--- src/rtl/prog_clock_divider.sv ---
// Multi-channel programmable clock divider with per-channel enable, shadowed
// divisor reload at wrap, and a global phase-align strobe.
module prog_clock_divider #(
    parameter int CHANNELS    = 2,
    parameter int WIDTH       = 26,
    parameter int DEFAULT_DIV = 25000,
    localparam int SEL_W      = (CHANNELS > 1) ? $clog2(CHANNELS) : 1
) (
    input  logic                      clock,
    input  logic                      reset_n,
    input  logic [CHANNELS-1:0]       enable,
    input  logic                      sync,
    input  logic                      load,
    input  logic [SEL_W-1:0]          load_channel,
    input  logic [WIDTH-1:0]          load_value,
    output logic [CHANNELS-1:0]       divided_clock,
    output logic [CHANNELS-1:0]       tick,
    output logic [CHANNELS*WIDTH-1:0] clock_count,
    output logic [CHANNELS-1:0]       pending
);

    localparam logic [WIDTH-1:0] DIV_RST = WIDTH'(DEFAULT_DIV);

    logic [WIDTH-1:0]    cnt_q    [CHANNELS];
    logic [WIDTH-1:0]    cnt_d    [CHANNELS];
    logic [WIDTH-1:0]    div_q    [CHANNELS];
    logic [WIDTH-1:0]    div_d    [CHANNELS];
    logic [WIDTH-1:0]    shadow_q [CHANNELS];
    logic [WIDTH-1:0]    shadow_d [CHANNELS];
    logic [CHANNELS-1:0] pend_q, pend_d;
    logic [CHANNELS-1:0] dclk_q, dclk_d;
    logic [CHANNELS-1:0] tick_q, tick_d;

    always_comb begin
        cnt_d    = cnt_q;
        div_d    = div_q;
        shadow_d = shadow_q;
        pend_d   = pend_q;
        dclk_d   = dclk_q;
        tick_d   = '0;
        for (int unsigned i = 0; i < CHANNELS; i++) begin
            // Out-of-range channel numbers never match any index, so they are ignored.
            if (sync) begin
                cnt_d[i]  = '0;
                dclk_d[i] = 1'b0;
                if (pend_q[i]) begin
                    div_d[i]  = shadow_q[i];
                    pend_d[i] = 1'b0;
                end
                if (load && (load_channel == SEL_W'(i))) begin
                    div_d[i]  = load_value;
                    pend_d[i] = 1'b0;
                end
            end else if (load && (load_channel == SEL_W'(i)) && !enable[i]) begin
                div_d[i]  = load_value;
                cnt_d[i]  = '0;
                pend_d[i] = 1'b0;
            end else begin
                // A wrap consumes the shadow as it was before this cycle's load.
                if (enable[i]) begin
                    if (cnt_q[i] == div_q[i]) begin
                        cnt_d[i]  = '0;
                        dclk_d[i] = ~dclk_q[i];
                        tick_d[i] = 1'b1;
                        if (pend_q[i]) begin
                            div_d[i]  = shadow_q[i];
                            pend_d[i] = 1'b0;
                        end
                    end else begin
                        cnt_d[i] = cnt_q[i] + WIDTH'(1);
                    end
                end
                if (load && (load_channel == SEL_W'(i))) begin
                    shadow_d[i] = load_value;
                    pend_d[i]   = 1'b1;
                end
            end
        end
    end

    always_ff @(posedge clock or negedge reset_n) begin
        if (!reset_n) begin
            for (int unsigned i = 0; i < CHANNELS; i++) begin
                cnt_q[i]    <= '0;
                div_q[i]    <= DIV_RST;
                shadow_q[i] <= DIV_RST;
            end
            pend_q <= '0;
            dclk_q <= '0;
            tick_q <= '0;
        end else begin
            cnt_q    <= cnt_d;
            div_q    <= div_d;
            shadow_q <= shadow_d;
            pend_q   <= pend_d;
            dclk_q   <= dclk_d;
            tick_q   <= tick_d;
        end
    end

    for (genvar g = 0; g < CHANNELS; g++) begin : g_count
        assign clock_count[g*WIDTH +: WIDTH] = cnt_q[g];
    end

    assign divided_clock = dclk_q;
    assign tick          = tick_q;
    assign pending       = pend_q;

endmodule

--- config.mk ---
export PLATFORM = asap7
export DESIGN_NAME = prog_clock_divider
export DESIGN_NICKNAME = d
export VERILOG_FILES = /design/src/rtl/prog_clock_divider.sv
export SDC_FILE = /design/constraint.sdc
export NUM_CORES = 1
export LEC_CHECK = 0
export BUFFER_PORTS_ARGS = -buffer_cell BUFx2_ASAP7_75t_R
export CAP_MARGIN = 20
export CORE_ASPECT_RATIO = 1.5
export CORE_UTILIZATION = 40
export CORNER = TC
export DETAILED_ROUTE_END_ITERATION = 12
export HOLD_SLACK_MARGIN = 15.0
export MAX_ROUTING_LAYER = M5
export PLACE_DENSITY = 0.57
export SLEW_MARGIN = 20
export SYNTH_ARGS = -nofsm -noshare
export SYNTH_HDL_FRONTEND = slang
export SYNTH_SLANG_ARGS = --single-unit
--- constraint.sdc ---
# times in ps, capacitances in fF
create_clock -name clock -period 440 [get_ports clock]
set_clock_uncertainty 20 [all_clocks]
set_input_delay 88 -clock clock [delete_from_list [all_inputs] [get_ports clock]]
set_output_delay 88 -clock clock [all_outputs]
set_load 1 [all_outputs]
--- asap7_excerpts/config.mk ---
# Excerpt of asap7/config.mk
# The design's config.mk overrides what is set with ?=.
export DONT_USE_CELLS          = *x1p*_ASAP7* *xp*_ASAP7*
export DONT_USE_CELLS          += SDF* ICG*
export IO_PLACER_H             ?= M4
export IO_PLACER_V             ?= M5
export MIN_ROUTING_LAYER       ?= M2
export MIN_CLK_ROUTING_LAYER   ?= M4
export MAX_ROUTING_LAYER       ?= M7
--- asap7_excerpts/tech.lef ---
# Excerpt of asap7/lef/asap7_tech_1x_201209.lef
LAYER M2
  TYPE ROUTING ;
  DIRECTION HORIZONTAL ;
  WIDTH 0.018 ;
  PITCH 0.045 0.036 ;
END M2
LAYER M3
  TYPE ROUTING ;
  DIRECTION VERTICAL ;
  PITCH 0.036 ;
  WIDTH 0.018 ;
END M3
LAYER M4
  TYPE ROUTING ;
  DIRECTION HORIZONTAL ;
  PITCH 0.048 ;
  WIDTH 0.024 ;
END M4
LAYER M5
  TYPE ROUTING ;
  DIRECTION VERTICAL ;
  PITCH 0.048 ;
  WIDTH 0.024 ;
END M5
LAYER M6
  TYPE ROUTING ;
  DIRECTION HORIZONTAL ;
  PITCH 0.064 ;
  WIDTH 0.032 ;
END M6
LAYER M7
  TYPE ROUTING ;
  DIRECTION VERTICAL ;
  PITCH 0.064 ;
  WIDTH 0.032 ;
  TYPE ROUTING ;
  DIRECTION VERTICAL ;
END M7
# Excerpt of asap7/lef/asap7sc7p5t_28_R_1x_220121a.lef
SITE asap7sc7p5t
  CLASS CORE ;
  SIZE 0.054 BY 0.270 ;
END asap7sc7p5t
--- asap7_excerpts/setRC.tcl ---
# Excerpt of asap7/setRC.tcl
# Resistance in kohm and capacitance in fF, per um of wire. Final timing uses extracted values instead.
set_layer_rc -layer M2 -resistance 4.62311E-02 -capacitance 1.84542E-01
set_layer_rc -layer M3 -resistance 3.63251E-02 -capacitance 1.53955E-01
set_layer_rc -layer M4 -resistance 2.03083E-02 -capacitance 1.89434E-01
set_layer_rc -layer M5 -resistance 1.93005E-02 -capacitance 1.71593E-01
set_layer_rc -layer M6 -resistance 1.18619E-02 -capacitance 1.76146E-01
set_layer_rc -layer M7 -resistance 1.25311E-02 -capacitance 1.47030E-01
set_wire_rc -signal -resistance 3.23151E-02 -capacitance 1.73323E-01
set_wire_rc -clock -resistance 5.13971E-02 -capacitance 1.44549E-01
--- asap7_excerpts/cells.lib ---
/* An excerpt, not the whole library; the values are those that the flow read. Cells: for some kinds
   of gate, the type with the most total area after synthesis (run 1). Some cells of the worst setup
   path after synthesis (run 1) are included. Delay tables are given for some arcs of that path.
   Further tables are examples, with their first few index points only. Units and nominal
   conditions, the same in each file, are given once. Everything else is left out. */
/* asap7/lib/NLDM/asap7sc7p5t_AO_RVT_TT_nldm_211120.lib.gz */
library (asap7sc7p5t_AO_RVT_TT_nldm_211120) {
  delay_model : table_lookup;
  capacitive_load_unit (1,ff);
  leakage_power_unit : "1pW";
  time_unit : "1ps";
  voltage_unit : "1V";
  nom_temperature : 25;
  nom_voltage : 0.7;
  operating_conditions (PVT_0P7V_25C) {
    process : 1;
    temperature : 25;
    voltage : 0.7;
  }
  power_lut_template (power_template_7x7_x1) {
    variable_1 : input_transition_time;
    variable_2 : total_output_net_capacitance;
  }
  cell (AO21x1_ASAP7_75t_R) {
    area : 0.08748;
    leakage_power () {
      value : 121.333;
    }
    pin (Y) {
      direction : output;
      function : "(A1 * A2) + (B)";
      internal_power () {
        related_pin : "B";
        when : "(!A1 * !A2)";
        rise_power (power_template_7x7_x1) {
          index_1 ("5, 10, 20");
          index_2 ("0.72, 1.44, 2.88");
          values ( \
            "0.101072, 0.105126, 0.108445", \
            "0.096912, 0.100737, 0.104178", \
            "0.092836, 0.0960597, 0.100402" \
          );
        }
      }
    }
    pin (A1) {
      direction : input;
      capacitance : 0.556025;
    }
    pin (A2) {
      direction : input;
      capacitance : 0.57002;
    }
    pin (B) {
      direction : input;
      capacitance : 0.570737;
    }
  }
}
/* asap7/lib/NLDM/asap7sc7p5t_INVBUF_RVT_TT_nldm_220122.lib.gz */
library (asap7sc7p5t_INVBUF_RVT_TT_nldm_211120) {
  lu_table_template (delay_template_7x7_x1) {
    variable_1 : input_net_transition;
    variable_2 : total_output_net_capacitance;
  }
  cell (BUFx3_ASAP7_75t_R) {
    area : 0.08748;
    pin (Y) {
      direction : output;
      function : "A";
      timing () {
        related_pin : "A";
        timing_sense : positive_unate;
        timing_type : combinational;
        cell_fall (delay_template_7x7_x1) {
          index_1 ("5, 10, 20, 40, 80, 160, 320");
          index_2 ("1.44, 2.88, 5.76, 11.52, 23.04, 46.08, 92.16");
          values ( \
            "16.6395, 18.8667, 22.6254, 29.2754, 41.9648, 67.0208, 116.975", \
            "18.3329, 20.5664, 24.3236, 30.9962, 43.6936, 68.7655, 118.733", \
            "22.0225, 24.2364, 27.9728, 34.4761, 47.1618, 72.2073, 122.171", \
            "28.2286, 30.5576, 34.4179, 41.1153, 53.6814, 78.6843, 128.637", \
            "36.802, 39.3076, 43.3931, 50.3196, 63.009, 88.0221, 137.98", \
            "48.5232, 51.374, 55.7983, 62.9923, 75.8811, 100.929, 150.946", \
            "64.3952, 67.6884, 72.6856, 80.5673, 93.6845, 118.575, 168.232" \
          );
        }
      }
    }
    pin (A) {
      direction : input;
      capacitance : 0.62959;
    }
  }
}
/* asap7/lib/NLDM/asap7sc7p5t_SEQ_RVT_TT_nldm_220123.lib */
library (asap7sc7p5t_SEQ_RVT_TT_nldm_220123) {
  power_lut_template (passive_power_template_7x1) {
    variable_1 : input_transition_time;
  }
  cell (DFFASRHQNx1_ASAP7_75t_R) {
    area : 0.37908;
    leakage_power () {
      value : 288.555;
    }
    pin (QN) {
      direction : output;
      function : "IQN";
    }
    pin (CLK) {
      direction : input;
      capacitance : 0.462899;
      internal_power () {
        when : "(!D * !RESETN * !SETN * !QN)";
        rise_power (passive_power_template_7x1) {
          index_1 ("5, 10");
          values ( \
            "0.267014, 0.264108" \
          );
        }
      }
    }
    pin (D) {
      direction : input;
      capacitance : 0.561679;
    }
    pin (RESETN) {
      direction : input;
      capacitance : 0.73979;
    }
    pin (SETN) {
      direction : input;
      capacitance : 1.07945;
    }
    ff (IQN,IQNN) {
      clear : "!SETN";
      clocked_on : "CLK";
      next_state : "!D";
      preset : "!RESETN";
    }
  }
}
/* asap7/lib/NLDM/asap7sc7p5t_SIMPLE_RVT_TT_nldm_211120.lib.gz */
library (asap7sc7p5t_SIMPLE_RVT_TT_nldm_211120) {
  lu_table_template (delay_template_7x7_x1) {
    variable_1 : input_net_transition;
    variable_2 : total_output_net_capacitance;
  }
  cell (AND3x1_ASAP7_75t_R) {
    area : 0.08748;
    leakage_power () {
      value : 100.76;
    }
    pin (Y) {
      direction : output;
      function : "(A * B * C)";
    }
    pin (A) {
      direction : input;
      capacitance : 0.589755;
    }
    pin (B) {
      direction : input;
      capacitance : 0.553015;
    }
    pin (C) {
      direction : input;
      capacitance : 0.55229;
    }
  }
  cell (AND4x1_ASAP7_75t_R) {
    area : 0.10206;
    pin (Y) {
      direction : output;
      function : "(A * B * C * D)";
      timing () {
        related_pin : "D";
        timing_sense : positive_unate;
        timing_type : combinational;
        cell_rise (delay_template_7x7_x1) {
          index_1 ("5, 10, 20, 40, 80, 160, 320");
          index_2 ("0.72, 1.44, 2.88, 5.76, 11.52, 23.04, 46.08");
          values ( \
            "29.5886, 33.749, 40.7354, 53.0173, 76.1411, 121.677, 212.504", \
            "30.4969, 34.6569, 41.6379, 53.9234, 77.0467, 122.586, 213.414", \
            "32.0554, 36.2086, 43.1849, 55.4628, 78.6047, 124.145, 214.974", \
            "34.6562, 38.8643, 45.865, 58.1706, 81.3226, 126.866, 217.701", \
            "38.5655, 42.8539, 50.0161, 62.5208, 85.8363, 131.424, 222.226", \
            "44.3207, 48.7929, 56.1568, 68.806, 92.2608, 138.17, 229.015", \
            "52.2976, 57.1565, 64.9363, 77.9742, 101.703, 147.589, 238.849" \
          );
        }
      }
    }
    pin (A) {
      direction : input;
      capacitance : 0.59462;
    }
    pin (B) {
      direction : input;
      capacitance : 0.552521;
    }
    pin (C) {
      direction : input;
      capacitance : 0.549304;
    }
    pin (D) {
      direction : input;
      capacitance : 0.567779;
    }
  }
  cell (OR3x1_ASAP7_75t_R) {
    area : 0.08748;
    pin (Y) {
      direction : output;
      function : "(A) + (B) + (C)";
      timing () {
        related_pin : "A";
        timing_sense : positive_unate;
        timing_type : combinational;
        cell_fall (delay_template_7x7_x1) {
          index_1 ("5, 10, 20, 40, 80, 160, 320");
          index_2 ("0.72, 1.44, 2.88, 5.76, 11.52, 23.04, 46.08");
          values ( \
            "25.7458, 29.3404, 35.2803, 45.5561, 64.7056, 102.143, 176.808", \
            "26.7856, 30.3813, 36.3023, 46.604, 65.7187, 103.179, 177.828", \
            "29.6559, 33.2429, 39.1567, 49.4658, 68.614, 106.062, 180.722", \
            "35.1281, 38.7962, 44.7739, 55.0552, 74.2353, 111.694, 186.353", \
            "43.2963, 47.0516, 53.1983, 63.8639, 83.2008, 120.714, 195.362", \
            "55.0486, 59.0514, 65.3853, 75.8466, 95.5756, 133.269, 208.129", \
            "72.1277, 76.5694, 83.3569, 94.335, 113.851, 151.605, 226.904" \
          );
        }
      }
    }
    pin (A) {
      direction : input;
      capacitance : 0.591509;
    }
    pin (B) {
      direction : input;
      capacitance : 0.553062;
    }
    pin (C) {
      direction : input;
      capacitance : 0.553348;
    }
  }
}
======== Word level (Yosys, flattened, before mapping) ========
Index checks and enable logic that the tools add are counted.
word-level totals
  register bits ........................... 162
  word-level logic and storage cells ...... 95
  output and inout bits ................... 58
  bits of input ports ..................... 33
cells by class
  reductions and logical operators ........ 26
  bitwise logic cells ..................... 6
  muxes and demuxes ....................... 46
  add/sub/neg operators ................... 2
  eq/ne operators ......................... 4
operator list
  operator                 count
  $mux W26                 20
  $add A26 B1 Y26 const B  2
  $eq A26 B26 Y1           2
  $mux W1                  26
  $reduce_bool A4 Y1       4
  $reduce_and A3 Y1        4
  $reduce_bool A3 Y1       4
  $reduce_and A2 Y1        4
  $reduce_bool A2 Y1       4
  $not A1 Y1               6
  $logic_and A1 B1 Y1      4
  $ne A2 B2 Y1 const B     2
  $logic_not A1 Y1         2

======== Logic depth before layout (Yosys ltp) ========
Gate-level depths: netlist (run 1).
  depth in word-level cells ............... 6
  depth in mapped cells ................... 10
  gate-level depth less buffers ........... 6

======== Worst setup path before layout (run 1) ========
Ideal clock, no wire load.
  path type ............................... in2reg
  start point ............................. input sync
  end point ............................... register cnt_q (netlist bit clock_count[10])
  data required time ...................... 397.2 ps
  path buffers ............................ 3
  stages .................................. 9
  setup slack ............................. 50.0 ps
  library setup time ...................... 22.8 ps
  arrival ................................. 347.2 ps
  cells stage by stage .................... BUFx6f > INVx3 > OA211x2 > BUFx3 > OR3x1 > BUFx3 > OR5x1 > NAND2x1 > AND4x1
between the ends
  word-level cells in the longest chain between the ends .. 1
  elaborated cells on any way between the ends .. 2
  those cells by class .................... mux: 1; reduce/logical: 1
RTL lines
  element                                                                 RTL line  source
  start, declared                                                         12        input logic sync,
  $reduce_bool A3 Y1 (no source line) / $mux W26 (equally long branches)  --
  end signal, assigned                                                    92        cnt_q <= cnt_d;
  end, declared                                                           24        logic [WIDTH-1:0] cnt_q [CHANNELS];
Several ways; a longest one is shown, not always the timed one.
A chain may end at the register's enable or synchronous reset.

======== Final worst setup path (run 1) ========
  start point ............................. register cnt_q (netlist bit clock_count[0])
  end point ............................... register div_q[49] in the netlist's numbering
between the ends
  word-level cells in the longest chain between the ends .. 3
RTL lines
  element                              RTL line  source
  $eq A26 B26 Y1                       61        if (cnt_q[i] == div_q[i]) begin
  $reduce_bool A3 Y1 (no source line)  --
  $reduce_and A2 Y1 (no source line)   --
  end signal, assigned                 93        div_q <= div_d;
  end, declared                        26        logic [WIDTH-1:0] div_q [CHANNELS];
No other way between the ends.

======== Use of the excerpt's cells after synthesis (run 1) ========
instances and area
  cell              count  total area (um^2)
  DFFASRHQNx1       162    61.411
  AO21x1            110    9.623
  AND3x1            68     5.949
  OR3x1             28     2.449
  AND4x1            21     2.143
  BUFx3             14     1.225
  other types (33)  506    50.330
  total             909    133.130

======== Slew, load and delay along the worst setup path after synthesis (run 1) ========
Ideal clock, no wire load.
launch
  path type ............................... in2reg
  arrival at the input port ............... 88.0 ps
arcs
  cell     timing arc  edges         input transition (ps)  output load (fF)  cell delay (ps)
  BUFx6f   A -> Y      rise -> rise  0.0                    9.24              18.0
  INVx3    A -> Y      rise -> fall  17.8                   4.23              12.2
  OA211x2  B -> Y      fall -> fall  13.7                   0.63              35.8
  BUFx3    A -> Y      fall -> fall  12.8                   4.62              23.9
  OR3x1    A -> Y      fall -> fall  15.0                   3.35              39.4
  BUFx3    A -> Y      fall -> fall  29.1                   7.20              32.6
  OR5x1    E -> Y      fall -> fall  21.0                   1.53              53.5
  NAND2x1  B -> Y      fall -> rise  22.4                   0.57              13.1
  AND4x1   D -> Y      rise -> rise  18.0                   0.56              30.8
end of the path
  arrival ................................. 347.2 ps
  data required time ...................... 397.2 ps
  setup slack ............................. 50.0 ps

==> key figures, run 1 <==
Outcome
  • Run status: finished, final reports clean

Cells and area
  • Area of the multi-input gates: 61.53 sq um
  • Share of cells above drive strength 1: 25.50%
  • Utilization after layout: 48.30%
  • Fin area: 158.8 sq um
  • Register Area: 61.41 sq um
  • # fillers: 1,778
  • Nets: 1,212
  • # diodes: 0
  • P&R area growth vs syn: 19.28%

Flow run
  • # Max-Cap Violations: 0

Clock network
  • Clk pin slew, worst setup/hold paths: 14 ps
  • TritonCTS clock tree: done
  • Clock sink total: 162
  • Htree depth: 4
  • Clock buffer count from CTS: 17
  • Clock insertion delay at the later pin of the skew report: 80 ps
  • Root buffer cell: BUFx8
  • Clock buffer depth: 2
  • CTS resizes: 0

Synthesis
  • Syn_area_per_cell: 0.1465 sq um
  • Netlist cell types: 39
  • Compound-Gate Fraction of Synth Area: 19.40%
  • Cell area after synthesis: 133.1 sq um
  • Synthesized netlist cell count: 909
  • Synthesized-area fraction occupied by adder cells: 0%
  • Register area share after synthesis: 46.13%
  • FFs w/ async S/R, synth: 100.0%
  • Largest family of logic cells by synthesized area: simple AND/OR/NAND/NOR gates
  • Synth warn: 1
  • Top_reg_cell synth: DFFASRHQNx1
  • Simple-gate share of the synthesized area: 20.76%
  • XOR/XNOR Fraction of Synth Area: 6.056%
  • Register bit total from synthesis: 162

Die
  • Starting Density: 40.49%
  • Num rows: 82
  • DIE AREA: 411.3 sq um
  • Die H: 24.34 um
  • Total core area: 328.8 sq um
  • Die Wd: 16.90 um
  • IO Pins: 91

Detailed routing
  • DRC viols: 0
  • M4 WL post-DR: 170 um
  • Drt wl/cell: 2.291 um
  • Post-Route WL: 3.106 mm
  • Pre-Repair DR Iteration Count: 4
  • Routed via count: 9,372
  • Vias/cell: 6.912
  • Initial DRC count: 167
  • M3 Wirelength: 1.680 mm
  • Post-route ant nets: 0
  • M2 WL: 1.135 mm

Power and ir drop
  • Reg power frac: 39.3%
  • Cell Int Power: 862.1 uW
  • Worst vdd ir: 3028 uV
  • Comb power frac: 20.3%
  • Leak Pwr: 114.8 nW
  • Psw: 378.5 uW
  • Switching Share: 30.50%
  • Clk pwr share: 40.4%
  • Power per cell area: 7813 mW/mm^2

Timing
  • Worst setup margin: 38.22 ps
  • Final Critical Period: 401.8 ps
  • Max Fclk: 2489 MHz
  • Hold Fails Final Rpt: 0
  • Worst Tran Pin Value: 176.3 ps
  • Final period util: 91.31%
  • Final Setup Violations: 0
  • Slew margin rel.: 44.92%
  • Setup tns final: 0 ps
  • Max Slew Vio Count: 0
  • RSZ-0062 raised after global routing: no

Setup path
  • Worst-path maximum fanout: 26
  • CP Data Required Time: 475 ps
  • CP Capture Type: register
  • Worst setup SP type: register
  • Crit path DAT: 436 ps
  • WS Path Type: register to register

Placed design
  • Post-DP HPWL: 2.351 mm
  • GPL Wtd Cong: 0.6436
  • Setup WS pre-CTS: 31.91 ps
  • Count of input and output buffers: 90
  • DP Area: 149.6 sq um

Min path
  • Worst Hold Class: input port to register

GRT
  • Pin count of the biggest net entering global routing: 58
  • Total grt overflow: 0
  • Gr usage total: 12.13%
  • First-pass GRT wire length: 4.774 mm
  • Vias in the first global route: 8,787
==> state kept, by name, indices dropped and copies added (netlist names) <==
name / cells
tick: 2
pending: 2
divided_clock: 2
div_q: 52
shadow_q: 52
clock_count: 52
==> worst max-delay path, cell delays in order (launching register included) <==
cell,delay [ps]
DFFASRHQNx1,77
XOR2x2,35
OR4x1,37
OR5x1,47
OR5x1,60
AO22x2,36
BUFx6f,33
AOI22x1,23
==> layout by cell type (no fill, tap or decap), types with 2 or more instances in the layout <==
cell,Yosys,final
OAI22x1,7,7
INVx1,103,103
NAND2x1,15,15
BUFx8,0,2
INVx3,1,6
BUFx3,14,28
DFFASRHQNx1,162,162
AO22x1,11,11
OR4x1,29,29
OR2x2,11,11
BUFx16f,0,16
AOI211x1,2,2
INVx5,0,3
OAI21x1,16,16
XNOR2x2,22,22
AND4x1,21,21
AOI21x1,3,3
AND3x1,68,68
XOR2x2,25,25
TIEHIx1,1,162
AO21x1,110,110
OR5x1,14,14
AND2x2,44,44
BUFx6f,2,7
OA22x2,2,2
XNOR2x1,3,3
INVx2,3,3
NOR3x1,2,2
AO222x2,2,2
AOI22x1,63,63
AO221x1,2,2
BUFx10,0,3
NAND3x1,2,2
OR3x1,28,28
NOR2x1,64,64
BUFx2,46,119
OA21x2,4,4
==> routing by layer <==
metal  vias up  share of wire, %  track usage, %
M1        3508                 -               -
M2        5376                37           19.55
M3         414                54           20.72
M4          74               5.5           1.543
M5           0               3.8           3.324
M6           0                 0               -
M7           -                 0               -
==> kinds of logic (layout without fill, tap and decap cells) <==
group           Yosys count  in the layout
simple gates            299            299
compound gates          226            226
flops                   162            162
buf+inv                 171            293
xor+xnor                 50             50
other cells               1            162
==> worst paths after layout <==
| check | startpoint | cells after the start | to | slack, ps |
|---|---|---|---|---|
| setup / recovery | clock_count[0] | 7 | div_q[49] | 38 |
| hold / removal | load_value[20] | 3 | shadow_q[46] | 29 |
| setup reg to reg | clock_count[0] | 7 | div_q[49] | 38 |
| hold reg to reg | div_q[28] | 1 | div_q[28] | 37 |
| max in group asynchronous | reset_n | 3 | div_q[14] | 292 |
| min in group asynchronous | reset_n | 3 | shadow_q[38] | 32 |
==> per-stage QoR <==
step / power (mW) / std cells / hold slack [ps]
6_report: 1.241 / 1356 / 28.72
5_1_grt: 1.277 / 1356 / 26.52
4_1_cts: 1.246 / 1354 / 15.29
3_5_place_dp: 0.7412 / 1295 / 37.54
3_3_place_gp: 0.7398 / 1295 / 37.15
2_1_floorplan: 0.6909 / 1070 / 35.02
==> cell type report <==
type / instances / area share, %
multi-input combinational: 575 / 38.75
sequential: 162 / 38.67
timing repair buffer: 154 / 7.676
tie: 162 / 4.462
clock buffer: 22 / 3.884
tap: 164 / 3.012
inverter: 107 / 2.993
clock inverter: 10 / 0.5509
==> power by group through the flow <==
| stage | clock network (mW) | registers, mW | logic, mW |
|---|---|---|---|
| after floorplan | 0 | 0.482 | 0.209 |
| after global placement | 0 | 0.495 | 0.245 |
| after detailed placement | 0 | 0.495 | 0.246 |
| after CTS | 0.505 | 0.489 | 0.252 |
| after global routing | 0.520 | 0.492 | 0.265 |
| final | 0.501 | 0.488 | 0.252 |
==> cell usage after synthesis (22+ instances only) <==
cell type / instances / share of area [%]
AND3x1: 68 / 4.5
OR4x1: 29 / 2.2
DFFASRHQNx1: 162 / 46
OR3x1: 28 / 1.8
XOR2x2: 25 / 3.0
XNOR2x2: 22 / 2.7
BUFx2: 46 / 2.5
NOR2x1: 64 / 4.2
AO21x1: 110 / 7.2
INVx1: 103 / 3.4
AND2x2: 44 / 2.9
AOI22x1: 63 / 6.9
==> timing repair <==
action | in CTS | in global routing
endpoints found under the hold margin | 62 | 3
hold buffers | 27 | 2
setup buffers | 0 | 0
Power figures use the tool's default switching activity.
==> inputs of run 2 (changes only) <==
--- a/config.mk
+++ b/config.mk
@@ -7,13 +7,15 @@
 export LEC_CHECK = 0
 export BUFFER_PORTS_ARGS = -buffer_cell BUFx2_ASAP7_75t_R
 export CAP_MARGIN = 20
+export CELL_PAD_IN_SITES_DETAIL_PLACEMENT = 1
+export CELL_PAD_IN_SITES_GLOBAL_PLACEMENT = 1
 export CORE_ASPECT_RATIO = 1.5
 export CORE_UTILIZATION = 40
 export CORNER = TC
 export DETAILED_ROUTE_END_ITERATION = 12
 export HOLD_SLACK_MARGIN = 15.0
 export MAX_ROUTING_LAYER = M5
-export PLACE_DENSITY = 0.57
+export PLACE_DENSITY = 0.67
 export SLEW_MARGIN = 20
 export SYNTH_ARGS = -nofsm -noshare
 export SYNTH_HDL_FRONTEND = slang
==> run 2 against run 1 <==
Via count is 2.2% higher. Cell area rose by 0.49%. Sequential power hardly changed. Global-route usage up 1.4 points. Count of clock-buffer cells in the layout up 1. Worst setup slack worse by 0.78 ps. Combinational power about the same. Critical path depth did not move. Worst hold slack lost 4.5 ps. Clock power up 3%. Die area stayed put. Sequential share of layout area is 0.19 points lower. Critical endpoint unchanged. Largest power group unchanged. Highest routed layer unchanged.
==> key figures, run 2 (same netlist as run 1, synthesis figures left out) <==
Outcome
  • Run status: finished, final reports clean (unchanged)

Clock network
  • CTS resizes: 0 (unchanged)
  • Clock insertion delay at the later pin of the skew report: 80 ps (about the same)
  • Htree depth: 4 (unchanged)
  • Clk pin slew, worst setup/hold paths: 14 ps (about the same)
  • Clock sink total: 162 (unchanged)
  • Clock buffer depth: 2 (unchanged)
  • TritonCTS clock tree: done (unchanged)
  • Clock buffer count from CTS: 17 (unchanged)
  • Root buffer cell: BUFx8 (unchanged)

Placed design
  • Setup WS pre-CTS: 36.06 ps (was 31.91 ps)
  • DP Area: 150.0 sq um (was 149.6 sq um)
  • GPL Wtd Cong: 0.6487 (was 0.6436)
  • Count of input and output buffers: 90 (unchanged)
  • Post-DP HPWL: 2.527 mm (was 2.351 mm)

Die
  • Num rows: 82 (unchanged)
  • Die H: 24.34 um (unchanged)
  • Total core area: 328.8 sq um (unchanged)
  • Die Wd: 16.90 um (unchanged)
  • IO Pins: 91 (unchanged)
  • DIE AREA: 411.3 sq um (unchanged)
  • Starting Density: 40.49% (unchanged)

Cells and area
  • P&R area growth vs syn: 19.86% (was 19.28%)
  • # diodes: 0 (unchanged)
  • Share of cells above drive strength 1: 25.57% (was 25.50%)
  • Fin area: 159.6 sq um (was 158.8 sq um)
  • Nets: 1,213 (was 1,212)
  • Most frequent cells in the layout: 162 x DFFASRHQNx1, 162 x TIEHIx1, 118 x BUFx2, 110 x AO21x1, 103 x INVx1 (was 162 x DFFASRHQNx1, 162 x TIEHIx1, 119 x BUFx2, 110 x AO21x1, 103 x INVx1)
  • # fillers: 2,176 (was 1,778)

Detailed routing
  • M4 WL post-DR: 213 um (was 170 um)
  • Post-route ant nets: 0 (unchanged)
  • M2 WL: 1.246 mm (was 1.135 mm)
  • Drt wl/cell: 2.539 um (was 2.291 um)
  • DRC viols: 0 (unchanged)
  • Pre-Repair DR Iteration Count: 4 (unchanged)
  • Post-Route WL: 3.446 mm (was 3.106 mm)
  • Routed via count: 9,582 (was 9,372)
  • Initial DRC count: 204 (was 167)
  • Vias/cell: 7.061 (was 6.912)
  • M3 Wirelength: 1.887 mm (was 1.680 mm)

Timing
  • Final period util: 91.49% (was 91.31%)
  • Setup tns final: 0 ps (unchanged)
  • Final Setup Violations: 0 (unchanged)
  • RSZ-0062 raised after global routing: no (unchanged)
  • Slew margin rel.: 45.46% (was 44.92%)
  • Hold Fails Final Rpt: 0 (unchanged)
  • Worst Tran Pin Value: 174.5 ps (was 176.3 ps)
  • Final Critical Period: 402.6 ps (was 401.8 ps)
  • Worst setup margin: 37.44 ps (was 38.22 ps)
  • Max Fclk: 2484 MHz (was 2489 MHz)
  • Max Slew Vio Count: 0 (unchanged)

Setup path
  • Reg2Reg Setup Slack: 37 ps (was 38 ps)
  • Slowest stage cell, crit path: DFFASRHQNx1 (unchanged)
  • Setup crit start: clock_count[21] (was clock_count[0])
  • WS Path Type: register to register (unchanged)
  • Worst-path maximum fanout: 26 (unchanged)
  • Reg-to-reg critical path startpoint: clock_count[21] (was clock_count[0])
  • CP Capture Type: register (unchanged)
  • Crit path DAT: 438 ps (was 436 ps)
  • CP Data Required Time: 475 ps (about the same)
  • CP max stage delay: 75 ps (was 77 ps)
  • Critical path's most frequent cell: OR5x1 (unchanged)
  • Worst setup SP type: register (unchanged)
  • CP cell instances: XOR2x2 > OR4x1 > OR5x1 > OR5x1 > AO22x2 > BUFx6f > AOI22x1 (unchanged)

GRT
  • Total grt overflow: 0 (unchanged)
  • Pin count of the biggest net entering global routing: 46 (was 58)
  • Gr usage total: 13.49% (was 12.13%)
  • First-pass GRT wire length: 5.203 mm (was 4.774 mm)
  • Vias in the first global route: 9,102 (was 8,787)

Flow run
  • # Max-Cap Violations: 0 (unchanged)

Power and ir drop
  • Total Power: 1.260 mW (was 1.241 mW)
  • Power per cell area: 7899 mW/mm^2 (was 7813 mW/mm^2)
  • Leak Pwr: 116.0 nW (was 114.8 nW)
  • Worst vdd ir: 3276 uV (was 3028 uV)

Min path
  • Worst Hold Class: input port to async pin (was input port to register)
run 2: area by class of cell:
class	count	area, sq um	share of cell area (%)
Timing Repair Buffer	155	12.51	7.840
Multi-Input combinational cell	575	61.53	38.56
Sequential cell	162	61.41	38.49
Clock inverter	9	0.9914	0.6213
Tap cell	164	4.782	2.997
Clock buffer	23	6.503	4.075
Inverter	107	4.753	2.979
Tie cell	162	7.086	4.441
run 2: worst paths after layout:
| path | endpoint | cells after the start |
|---|---|---|
| min reg2reg | div_q[28] | 1 |
| max in group asynchronous | shadow_q[29] | 4 |
| max reg2reg | div_q[49] | 7 |
| min in group clock | shadow_q[37] | 3 |
| max | div_q[49] | 7 |
| min | clock_count[33] | 3 |
run 2: report_power, final:
group	switching (mW)	total, mW	internal [mW]
Clock	0.197	0.517	0.321
Sequential	0.0632	0.489	0.426
Combinational	0.122	0.254	0.132
run 2: repair_timing:
action,4_1_cts,5_1_grt
setup buffers,0,0
hold buffers,27,2
hold endpoints to repair,78,4
run 2: per-layer routing:
metal / up-vias / share of wire (%) / GRT usage [%]
M7: - / 0 / -
M6: 0 / 0 / -
M5: 0 / 2.8 / 2.835
M4: 74 / 6.2 / 2.002
M3: 443 / 55 / 23.23
M2: 5555 / 36 / 22.03
M1: 3510 / - / -
run 2: worst max-delay path: cells and delay by family, from the launching register on:
family	cells	cell delay (ps)
xor+xnor	1	35
buf+inv	1	32
simple gates	3	145
flops	1	75
compound gates	2	60
run 2: per-stage QoR:
step,hold slack [ps],instances,utilization (%)
after CTS,15.04,1355,48.49
after floorplan,35.02,1070,-
final,24.22,1357,48.53
after global placement,37.04,1296,45.61
after detailed placement,38.05,1296,45.61
after global routing,24.06,1357,48.53
==> inputs of run 3 (changes only) <==
--- a/config.mk
+++ b/config.mk
@@ -10,12 +10,12 @@
 export CELL_PAD_IN_SITES_DETAIL_PLACEMENT = 1
 export CELL_PAD_IN_SITES_GLOBAL_PLACEMENT = 1
 export CORE_ASPECT_RATIO = 1.5
-export CORE_UTILIZATION = 40
+export CORE_UTILIZATION = 45
 export CORNER = TC
 export DETAILED_ROUTE_END_ITERATION = 12
 export HOLD_SLACK_MARGIN = 15.0
 export MAX_ROUTING_LAYER = M5
-export PLACE_DENSITY = 0.67
+export PLACE_DENSITY = 0.74
 export SLEW_MARGIN = 20
 export SYNTH_ARGS = -nofsm -noshare
 export SYNTH_HDL_FRONTEND = slang
==> run 3 against run 2 <==
Global-route usage is 1.0 points higher. Combinational power hardly changed. Non-clock buffer count is 2 higher. Critical path depth is 1 higher. Largest cell class unchanged. Wire length is 2.1% lower. Power is 10% lower. Sequential cell count stayed put. Count of clock-buffer cells in the layout is 3 higher. Register-to-register slack hardly changed. First-iteration DRC count is 25% higher. Highest routed layer unchanged.
==> key figures, run 3 (same netlist as run 1, synthesis figures left out) <==
Outcome
  • Run status: finished, final reports clean (unchanged)

Die
  • Starting Density: 45.79% (was 40.49%)
  • Die Wd: 16.04 um (was 16.90 um)
  • DIE AREA: 370.0 sq um (was 411.3 sq um)
  • Num rows: 77 (was 82)
  • Total core area: 290.8 sq um (was 328.8 sq um)
  • Die H: 23.07 um (was 24.34 um)
  • IO Pins: 91 (unchanged)

Setup path
  • Slowest stage cell, crit path: DFFASRHQNx1 (unchanged)
  • Reg-to-reg critical path startpoint: clock_count[0] (was clock_count[21])
  • Reg2reg end: div_q[31] (was div_q[49])
  • WS Path Type: register to register (unchanged)
  • Worst-path maximum fanout: 26 (unchanged)
  • Worst setup SP type: register (unchanged)
  • CP cell instances: XOR2x2 > OR4x1 > OR5x1 > OR5x1 > BUFx6f > NAND2x2 > BUFx6f > AOI22x1 (was XOR2x2 > OR4x1 > OR5x1 > OR5x1 > AO22x2 > BUFx6f > AOI22x1)
  • CP Capture Type: register (unchanged)
  • Crit path buffers/inverters: 2 (was 1)
  • Crit path DAT: 459 ps (was 438 ps)
  • CP max stage delay: 79 ps (was 75 ps)
  • Reg2Reg Setup Slack: 37 ps (about the same)
  • CP top delay family: simple AND/OR/NAND/NOR gates (unchanged)
  • CP Data Required Time: 496 ps (was 475 ps)
  • Worst r2r path cells: 8 (was 7)

Cells and area
  • Most frequent cells in the layout: 162 x DFFASRHQNx1, 162 x TIEHIx1, 123 x BUFx2, 110 x AO21x1, 103 x INVx1 (was 162 x DFFASRHQNx1, 162 x TIEHIx1, 118 x BUFx2, 110 x AO21x1, 103 x INVx1)
  • # fillers: 2,037 (was 2,176)
  • P&R area growth vs syn: 18.08% (was 19.86%)
  • # diodes: 0 (unchanged)
  • Nets: 1,215 (was 1,213)
  • Share of cells above drive strength 1: 25.69% (was 25.57%)

Power and ir drop
  • Leak Pwr: 112.7 nW (was 116.0 nW)
  • Clk pwr share: 34.4% (was 41.1%)
  • Cell Int Power: 778.5 uW (was 878.5 uW)
  • Reg power frac: 43.2% (was 38.8%)
  • Worst vdd ir: 2606 uV (was 3276 uV)
  • Psw: 352.0 uW (was 381.8 uW)
  • Power per cell area: 7192 mW/mm^2 (was 7899 mW/mm^2)
  • Switching Share: 31.13% (was 30.29%)
  • Comb power frac: 22.4% (was 20.1%)

Placed design
  • Count of input and output buffers: 90 (unchanged)
  • Post-DP HPWL: 2.492 mm (was 2.527 mm)
  • GPL Wtd Cong: 0.6569 (was 0.6487)
  • Setup WS pre-CTS: 41.18 ps (was 36.06 ps)

Timing
  • Max Fclk: 2481 MHz (was 2484 MHz)
  • Final Setup Violations: 0 (unchanged)
  • Max Slew Vio Count: 0 (unchanged)
  • Slew margin rel.: 45.53% (was 45.46%)
  • Worst setup margin: 36.98 ps (was 37.44 ps)
  • Worst Tran Pin Value: 174.3 ps (was 174.5 ps)
  • Final period util: 91.59% (was 91.49%)
  • Setup tns final: 0 ps (unchanged)
  • Final Critical Period: 403.0 ps (was 402.6 ps)
  • RSZ-0062 raised after global routing: no (unchanged)
  • Hold Fails Final Rpt: 0 (unchanged)

Detailed routing
  • Initial DRC count: 256 (was 204)
  • Drt wl/cell: 2.500 um (was 2.539 um)
  • Routed via count: 9,656 (was 9,582)
  • Vias/cell: 7.158 (was 7.061)
  • Post-Route WL: 3.372 mm (was 3.446 mm)
  • Pre-Repair DR Iteration Count: 4 (unchanged)
  • Post-route ant nets: 0 (unchanged)
  • DRC viols: 0 (unchanged)

Clock network
  • Clock buffer count from CTS: 17 (unchanged)
  • Root buffer cell: BUFx4 (was BUFx8)
  • TritonCTS clock tree: done (unchanged)
  • Clk pin slew, worst setup/hold paths: 16 ps (was 14 ps)
  • Clock insertion delay at the later pin of the skew report: 87 ps (was 80 ps)
  • Clock sink total: 162 (unchanged)
  • Htree depth: 4 (unchanged)
  • Clock buffer depth: 2 (unchanged)
  • CTS resizes: 0 (unchanged)

GRT
  • First-pass GRT wire length: 5.131 mm (was 5.203 mm)
  • Gr usage total: 14.48% (was 13.49%)
  • Total grt overflow: 0 (unchanged)
  • Vias in the first global route: 9,136 (was 9,102)
  • Pin count of the biggest net entering global routing: 54 (was 46)

Min path
  • Hold path cells: 3
  • HP Start: sync
  • Hold Path End: tick[0]
  • Worst Hold Class: input port to register (was input port to async pin)

Flow run
  • # Max-Cap Violations: 0 (unchanged)
==> run 3: cell types whose count changed in the layout (fill, tap and decap cells not counted), sizes merged <==
cell / change
BUF: +5
INV: -2
CKINVDC: -1
==> run 3: power by group through the flow <==
stage / clock network [mW] / registers, mW / logic, mW
finish: 0.389 / 0.488 / 0.253
global route: 0.404 / 0.492 / 0.266
global placement: 0 / 0.494 / 0.244
CTS: 0.392 / 0.488 / 0.253
detailed placement: 0 / 0.496 / 0.247
floorplan: 0 / 0.482 / 0.209
==> run 3: final cells by class <==
type / instances / area [sq um] / area share (%)
multi-input combinational: 575 / 61.53 / 39.14
sequential: 162 / 61.41 / 39.07
timing repair buffer: 157 / 12.71 / 8.088
tie: 162 / 7.086 / 4.507
inverter: 107 / 4.753 / 3.024
clock buffer: 26 / 4.724 / 3.005
tap: 154 / 4.491 / 2.857
clock inverter: 6 / 0.4957 / 0.3153
==> run 3: stage by stage <==
step                      cell area, sq um  utilization [%]  std cells  hold slack, ps  power [mW]
after floorplan                      140.2                -       1070           35.02      0.6909
final                                157.2            54.06       1349           21.39       1.131
after CTS                            157.2            54.06       1349           17.61       1.133
after global routing                 157.2            54.06       1349           16.07       1.161
after detailed placement             149.7            51.49       1286           37.70      0.7423
after global placement               149.7            51.49       1286           37.51      0.7381
==> run 3: worst max path at each step <==
stage | cells past startpoint | slack [ps] | startpoint | to
after CTS | 8 | 42 | clock_count[0] | div_q[31]
after global routing | 8 | 33 | clock_count[0] | div_q[31]
after detailed placement | 8 | 41 | enable[0] | clock_count[13]
after floorplan | 9 | 50 | sync | clock_count[10]
after global placement | 7 | 45 | clock_count[0] | div_q[28]
final | 8 | 37 | clock_count[0] | div_q[31]
==> run 3: timing repair <==
action                    4_1_cts  5_1_grt
hold buffers                   31        0
hold endpoints to repair       85        0
setup buffers                   0        0
==> run 3: per-layer routing <==
metal | vias up | part of all wire, % | wire (um) | GRT usage, %
M6 | 0 | 0 | 0 | -
M4 | 73 | 6.3 | 214 | 1.616
M2 | 5559 | 36 | 1224 | 24.12
M7 | - | 0 | 0 | -
M1 | 3514 | - | - | -
M3 | 510 | 55 | 1854 | 25.19
M5 | 0 | 2.3 | 79 | 2.764
==> run 3: tightest hold or removal path: stages <==
cell	delay [ps]
BUFx2	14
BUFx2	23
NOR2x1	15
